File: config.mk
export PLATFORM = ihp-sg13g2
export DESIGN_NAME = square_conditioner
export DESIGN_NICKNAME = d
export VERILOG_FILES = /design/src/rtl/square_conditioner.sv
export SDC_FILE = /design/constraint.sdc
export NUM_CORES = 1
export LEC_CHECK = 0
export BUFFER_PORTS_ARGS = -buffer_cell sg13g2_buf_2
export CAP_MARGIN = 20
export CORE_MARGIN = 24
export CORE_UTILIZATION = 40
export CTS_CLUSTER_DIAMETER = 80
export DETAILED_ROUTE_END_ITERATION = 8
export PLACE_DENSITY = 0.58
export SETUP_SLACK_MARGIN = 0.4
export SLEW_MARGIN = 20
export SYNTH_ARGS = -nofsm -noshare
export SYNTH_HDL_FRONTEND = slang
export SYNTH_SLANG_ARGS = --single-unit
File: constraint.sdc
create_clock -name clk -period 1.7 [get_ports clk]
set_input_delay 0 -clock clk [delete_from_list [all_inputs] [get_ports clk]]
set_output_delay 0 -clock clk [all_outputs]
set_load 0.005 [all_outputs]
File: src/rtl/square_conditioner.sv
`default_nettype none
// ============================================================================
//  Module   : square_conditioner
//  Purpose  : Conditions a raw asynchronous square wave into a clean,
//             debounced level with one-cycle edge pulses, a signal-loss
//             indicator and a saturating count of rejected glitches.
//  Ports    :
//    clk            in   1  single clock, rising edge
//    reset          in   1  synchronous, active-high reset
//    square         in   1  raw asynchronous square-wave input
//    square_clean   out  1  filtered, debounced level
//    fall_pulse     out  1  one-cycle pulse per accepted 1->0 transition
//    rise_pulse     out  1  one-cycle pulse per accepted 0->1 transition
//    signal_present out  1  high while accepted transitions keep arriving
//    glitch_count   out  8  saturating count of rejected excursions
//  Parameters (all must be >= 1):
//    FILTER_CYCLES  cycles a new level must persist before acceptance
//    HOLDOFF_CYCLES dead time after an accepted transition
//    SILENCE_CYCLES cycles without a transition before signal loss
//  Revision : 1.0  initial release
// ============================================================================
module square_conditioner #(
  parameter int FILTER_CYCLES  = 8,
  parameter int HOLDOFF_CYCLES = 4800,
  parameter int SILENCE_CYCLES = 4_800_000
) (
  input  logic       clk,
  input  logic       reset,
  input  logic       square,
  output logic       square_clean,
  output logic       fall_pulse,
  output logic       rise_pulse,
  output logic       signal_present,
  output logic [7:0] glitch_count
);

  localparam int FILT_W = $clog2(FILTER_CYCLES) + 1;
  localparam int HOLD_W = $clog2(HOLDOFF_CYCLES) + 1;
  localparam int SIL_W  = $clog2(SILENCE_CYCLES) + 1;

  localparam logic [FILT_W-1:0] FILT_LAST = FILT_W'(FILTER_CYCLES - 1);
  localparam logic [HOLD_W-1:0] HOLD_LAST = HOLD_W'(HOLDOFF_CYCLES - 1);
  localparam logic [SIL_W-1:0]  SIL_MAX   = SIL_W'(SILENCE_CYCLES);

  typedef enum logic [0:0] {
    ARMED   = 1'b0,
    HOLDOFF = 1'b1
  } state_t;

  state_t              state;
  logic                sync1;
  logic                sync2;
  logic [FILT_W-1:0]   filter_cnt;
  logic [HOLD_W-1:0]   holdoff_cnt;
  logic [SIL_W-1:0]    silence_cnt;
  logic [SIL_W-1:0]    silence_inc;
  logic                accept;

  // The qualifying edge: the new level has been seen for FILTER_CYCLES
  // consecutive armed cycles, counting the one at this edge.
  assign accept      = (state == ARMED) && (sync2 != square_clean) &&
                       (filter_cnt == FILT_LAST);
  assign silence_inc = silence_cnt + 1'b1;

  // Two-flop synchronizer; nothing downstream looks at the raw input.
  always_ff @(posedge clk) begin
    if (reset) begin
      sync1 <= 1'b0;
      sync2 <= 1'b0;
    end else begin
      sync1 <= square;
      sync2 <= sync1;
    end
  end

  // Debounce / holdoff state machine with registered level and pulses.
  always_ff @(posedge clk) begin
    if (reset) begin
      state        <= ARMED;
      filter_cnt   <= '0;
      holdoff_cnt  <= '0;
      square_clean <= 1'b0;
      rise_pulse   <= 1'b0;
      fall_pulse   <= 1'b0;
      glitch_count <= 8'd0;
    end else begin
      rise_pulse <= 1'b0;
      fall_pulse <= 1'b0;
      case (state)
        ARMED: begin
          if (sync2 != square_clean) begin
            if (accept) begin
              square_clean <= sync2;
              rise_pulse   <= sync2;
              fall_pulse   <= ~sync2;
              filter_cnt   <= '0;
              holdoff_cnt  <= '0;
              state        <= HOLDOFF;
            end else begin
              filter_cnt <= filter_cnt + 1'b1;
            end
          end else begin
            // Input went back before qualifying: that was a glitch.
            if ((filter_cnt != '0) && (glitch_count != 8'hFF)) begin
              glitch_count <= glitch_count + 8'd1;
            end
            filter_cnt <= '0;
          end
        end
        HOLDOFF: begin
          // Level is frozen; a difference still present afterwards has to
          // re-qualify from zero once armed again.
          filter_cnt <= '0;
          if (holdoff_cnt == HOLD_LAST) begin
            holdoff_cnt <= '0;
            state       <= ARMED;
          end else begin
            holdoff_cnt <= holdoff_cnt + 1'b1;
          end
        end
        default: begin
          state      <= ARMED;
          filter_cnt <= '0;
        end
      endcase
    end
  end

  // Silence timer: zero in every pulse cycle, saturates at SILENCE_CYCLES.
  // signal_present is registered from the counter's next value so it lines
  // up with the counter it describes.
  always_ff @(posedge clk) begin
    if (reset) begin
      silence_cnt    <= SIL_MAX;
      signal_present <= 1'b0;
    end else if (accept) begin
      silence_cnt    <= '0;
      signal_present <= 1'b1;
    end else if (silence_cnt != SIL_MAX) begin
      silence_cnt    <= silence_inc;
      signal_present <= (silence_inc != SIL_MAX);
    end else begin
      signal_present <= 1'b0;
    end
  end

endmodule
`default_nettype wire

==> Word-level counts from Yosys, hierarchy flattened <==
Cells that the tools add are included.
{ "op_classes": {"n_addsub": 4, "n_eq_ne": 8, "mux": 15, "n_bitwise": 4, "reduce_logical": 10} }
{ "ops": {"columns": ["op", "n"], "rows": [
  ["inequality test 24 x 23 -> 1 bit, second input constant", 2],
  ["2-to-1 mux 23 bit", 2],
  ["2-to-1 mux 14 bit", 3],
  ["case mux 14 bit (2 select lines)", 1],
  ["adder 24 x 1 -> 24 bit, second input constant", 1],
  ["adder 14 x 1 -> 14 bit, second input constant", 1],
  ["== test 14 x 13 -> 1 bit, second input constant", 1],
  ["adder 8 x 1 -> 8 bit, second input constant", 1],
  ["2-to-1 mux 4 bit", 2],
  ["inequality test 8 bit, second input constant", 1],
  ["case mux 4 bit (2 select lines)", 1],
  ["AND reduction 3 bit", 2],
  ["2-to-1 mux 1 bit", 5],
  ["adder 4 x 1 -> 4 bit, second input constant", 1],
  ["== test 4 x 3 -> 1 bit, second input constant", 1],
  ["NOT 1 bit", 4],
  ["nonzero test 4 bit", 1],
  ["OR reduction 4 bit", 1],
  ["logical AND 1 bit", 3],
  ["inequality test 2 x 1 -> 1 bit, second input constant", 1],
  ["inequality test 2 bit, second input constant", 1],
  ["case mux 1 bit (2 select lines)", 1],
  ["AND reduction 2 bit", 1],
  ["nonzero test 2 bit", 1],
  ["other kinds (2)", 2]
]} }
{ "word_totals": {"reg_bits": 57, "in_bits": 3, "output_inout_bits": 12, "wordCells": 53} }

==> Logic depth before layout (Yosys ltp) <==
{ "depth": {"word_depth": 6, "depth_mapped": 7, "depth_no_buf": 5} }

==> Worst setup path after synthesis <==
OpenSTA, ideal clock, no wires.
{ "synth_timing": {"path_kind": "register to register", "start": "register silence_cnt[7]", "end": "register signal_present", "setup_ns": 0.138, "arrival_time_ns": 1.141, "required_time_ns": 1.562, "setup_slack_ns": 0.421, "stages_incl_launch_ff": 6, "period_less_slack_ns": 1.279, "path_cell_list": "dfrbpq_1 nand4_1 nor4_2 nand4_1 mux2_1 a221oi_1"} }
{ "synth_between": {"elab_chain_cells": 4, "elab_cells_between_ends": 5, "classes_between": "add/sub: 1; eq/ne: 2; mux: 2"} }
{ "synth_rtl": {"columns": ["element", "line_no", "rtl"], "rows": [
  ["from (decl)", "55", "logic [SIL_W-1:0] silence_cnt;"],
  ["from (signal assigned)", "140", "silence_cnt <= silence_inc;"],
  ["adder 24 x 1 -> 24 bit", "63", "assign silence_inc = silence_cnt + 1'b1;"],
  ["inequality test 24 x 23 -> 1 bit", "141", "signal_present <= (silence_inc != SIL_MAX);"],
  ["2-to-1 mux 1 bit *", "139", "end else if (silence_cnt != SIL_MAX) begin"],
  ["2-to-1 mux 1 bit *", "136", "end else if (accept) begin"],
  ["to (signal assigned)", "141", null],
  ["to (decl)", "33", "output logic signal_present,"]
]} }
Mark *: on every way between the ends. The rest lies on a longest branch, timed or not.
A chain may end at the register's enable or synchronous reset.

==> Final worst setup path <==
{ "layout_timing": {"start": "register silence_cnt[2]", "end": "register signal_present"} }
Same word-level chain as after synthesis.

==> metrics.md <==
| Metric | Value |
|---|---|
| Status | finished, violations left |
| Violations in the final reports | max-fanout violations |
| DRC marker count from the first detailed-route iteration | 145 |
| Global route total overflow | 0 |
| Depth of the worst register-to-register path | 6 |
| Endpoint of the worst-slack reg-to-reg timing path | signal_present |
| Number of placement rows | 29 |
| Clock insertion delay at the later pin of the skew report | 330 ps |
| Number of synthesized register bits | 57 |
| Category of the worst setup path capture point | register |
| Die outline height | 163 um |
| Peak ir drop on the vdd network | 4.43 mV |
| Sequential fraction of the synthesis area | 52.9% |
| Netlist area before placement | 5280 um^2 |
| Number of antenna violations at the first check in global routing | 0 |
| Total track usage | 4.68% |
| Filler Cell Count | 749 |
| Maximum number of pins on one net before global-route repair | 17 |
| Worst reg2reg setup slack | 400 ps |
| Wire length after detailed routing | 8.53 mm |
| Detailed-router iteration count before antenna repair | 4 |
| Fraction of layout cells with a size suffix above 1 | 13.7% |
| Final HPWL from detailed placement | about 6 mm |
| Worst Setup Start Kind | register |
| Post-detailed-route wirelength per cell | ~20 um |
| Vias/cell | 5.50 |
| Number of max-fanout violations in the final report | 1 |
| Antenna-violating nets left | 0 |
| Startpoint of the most critical register-to-register path | silence_cnt[2] |
| Max-slew violation count | 0 |
| Clock tree from TritonCTS | built |
| Period minus WS final | 1300 ps |
| Hold Path Class | input port to register |
| Headroom to the max-slew limit | 88.2% |
| Gate count after technology mapping | between 300 and 400 |
| Total I/O pin count | 15 |
| Die area | 26500 um^2 |
| Slowest library cell on the worst path | sg13g2_dfrbpq_2 |
| First-pass GRT wire length | 13.9 mm |
| Worst-path maximum fanout | 5 |
| Post-Route Setup TNS | 0 ps |
| Crit share post-route | 76.5% |
| CTS H-tree depth | 4 |
| CTS Buf Count | 17 |
| Area of the placeable core | 12600 um^2 |
| Critical path startpoint | silence_cnt[2] |
| Post-Synthesis Mean Instance Area | ~17 um^2 |
| Slew at the pin closest to its max-slew limit | 295 ps |
| Share of the core filled with cells | a little over half |
| Signed area change from the synthesized netlist to the final layout | 24.3% |
| Number of input and output port buffers inserted | 14 |
| Number of max-cap violations | 0 |
| Setup-failing EPs final | 0 |
| Number of buffers on the longest clock path | 2 |
| Hold Fails Final Rpt | 0 |
| Via count of the first global-routing pass | 2427 |
| Netlist cell types | 28 |
| Worst Setup EP | signal_present |
| Critical Path, Cell by Cell | nand4_1, buf_2, nor4_2, nand4_1, mux2_1, a221oi_1 |
| Horizontal die dimension | 163 um |
| Critical path's largest stage delay | approximately 210 ps |
| Static leakage | approximately 400 nW |
| Clock slew seen by the registers of the worst setup and hold paths | about 30 ps |
| Synth Warn # | 1 |
| Routability congestion estimate from global placement | 0.478 |
| Most used cell along the critical path | sg13g2_nand4_1 |
| Root buf cell | sg13g2_buf_4 |
| Arrival time of data at the critical path endpoint | 1470 ps |
| Number of nets in the finished design | 428 |
| Type of the setup path with the least slack | register to register |
| Vias post-DR | 2365 |
| Highest clock rate | 0.769 GHz |
| Drt drc | 0 |
| Number of tap cells added at floorplan | 0 |
| Effective utilization at floorplan | 42.0% |
| Power density over the cells | a little over 500 nW/um^2 |
| Number of antenna repair diodes | 0 |
| Final clock skew | 3.58 ps |
| CP Data Required Time | between 1500 and 2000 ps |
| Clock tree sinks | 57 |
| RSZ-0062 raised after global routing | true |
[per-stage QoR]
step / instances / total power, mW / cell area [um^2] / hold WS [ps] / worst slack, ps
final: 430 / 3.35 / 6560 / 207 / 399
after CTS: 410 / 3.32 / 6360 / 198 / 378
after global placement: 378 / 2.19 / 5830 / 161 / 230
after floorplan: 362 / 2.13 / 5680 / 90.1 / 421
after detailed placement: 378 / 2.19 / 5830 / 174 / 206
after global routing: 430 / 3.49 / 6560 / 206 / 275
[how the worst min path moves through the flow]
stage | from | to | cells after the start
3_3_place_gp | square | sync1 | 2
5_1_grt | reset | holdoff_cnt[13] | 3
2_1_floorplan | square | sync1 | 1
3_5_place_dp | square | sync1 | 2
6_report | reset | holdoff_cnt[13] | 3
4_1_cts | reset | holdoff_cnt[13] | 3
[cells in the mapped netlist, drive strengths merged]
master / count / area, um^2
nor3: 7 / 63.5
or4: 3 / 43.5
a21oi: 14 / 127
nand3: 20 / 181
nor2: 38 / 276
buf: 9 / 65.3
and3: 8 / 102
a21o: 3 / 38.1
nand2b: 9 / 81.6
tiehi: 1 / 7.26
inv: 10 / 54.4
mux2: 5 / 90.7
and4: 5 / 72.6
dfrbpq: 57 / 2790
or3: 1 / 12.7
a22oi: 1 / 10.8
and2: 4 / 36.3
or2: 4 / 36.3
nand2: 22 / 160
nor2b: 6 / 54.4
xnor2: 11 / 160
xor2: 19 / 276
nand4: 16 / 174
nor4: 11 / 142
nand3b: 3 / 38.1
a221oi: 2 / 29.0
o21ai: 17 / 154
[where the power goes]
part           switching (mW)  internal (mW)
clock                   0.394          0.720
sequential             0.0434           1.90
combinational           0.159          0.134
[area by class of cell]
class / instances / area (um^2) / area share, %
tie: 57 / 414 / 6.31
clock buffer: 17 / 392 / 5.97
inverter: 10 / 54.4 / 0.830
multi-input combinational: 229 / 2400 / 36.6
sequential: 57 / 2810 / 42.9
timing repair buffer: 53 / 446 / 6.80
clock inverter: 7 / 38.1 / 0.581
[what timing repair did]
item | CTS | global route
pin swaps | 6 | 13
hold buffers | 2 | 0
resized for setup | 4 | 20
setup endpoints to repair | 11 | 29
setup buffers | 6 | 20
hold endpoints to repair | 7 | 0
[kinds of logic (layout without fill, tap and decap cells)]
| logic type | Yosys count | count (layout) | share of synthesized area (%) |
|---|---|---|---|
| AO/OA/AOI/OAI | 37 | 37 | 6.81 |
| buffers and inverters | 19 | 87 | 2.27 |
| XOR/XNOR | 30 | 30 | 8.25 |
| flip-flops | 57 | 57 | 52.9 |
| other | 1 | 57 | 0.138 |
| AND/OR/NAND/NOR | 157 | 157 | 27.9 |
| multiplexers | 5 | 5 | 1.72 |
[state kept, by name, summed over array words and instances, names as in the netlist]
signal and count:
silence_cnt 24, holdoff_cnt 14, glitch_count 8, filter_cnt 4, fall_pulse 1, rise_pulse 1
signal_present 1, square_clean 1, state 1, sync1 1, sync2 1
[layer usage]
metal	GRT usage [%]	wire [um]	share of wire (%)	vias up
Metal1	-	-	-	1308
Metal2	11.0	4380	51	1025
Metal3	8.04	4030	47	32
Metal4	0	118	1.4	0
Metal5	0	0	0	-
[critical path, delay by kind of cell, from the launching register on]
| family | cells | cell delay (ps) |
|---|---|---|
| buffers and inverters | 1 | 110 |
| AND/OR/NAND/NOR | 3 | 480 |
| multiplexers | 1 | 170 |
| AO/OA/AOI/OAI | 1 | 180 |
| flip-flops | 1 | 210 |
[layout by cell type, fill, tap and decap left out, drive strengths merged]
master / n
a21o: 3
a21oi: 14
a221oi: 2
a22oi: 1
and2: 4
and3: 8
and4: 5
buf: 68
dfrbpq: 57
dlygate4sd3: 2
inv: 17
mux2: 5
nand2: 22
nand2b: 9
nand3: 20
nand3b: 3
nand4: 16
nor2: 38
nor2b: 6
nor3: 7
nor4: 11
o21ai: 17
or2: 4
or3: 1
or4: 3
tiehi: 57
xnor2: 11
xor2: 19
Note: power is estimated with default switching activity, not from simulation.
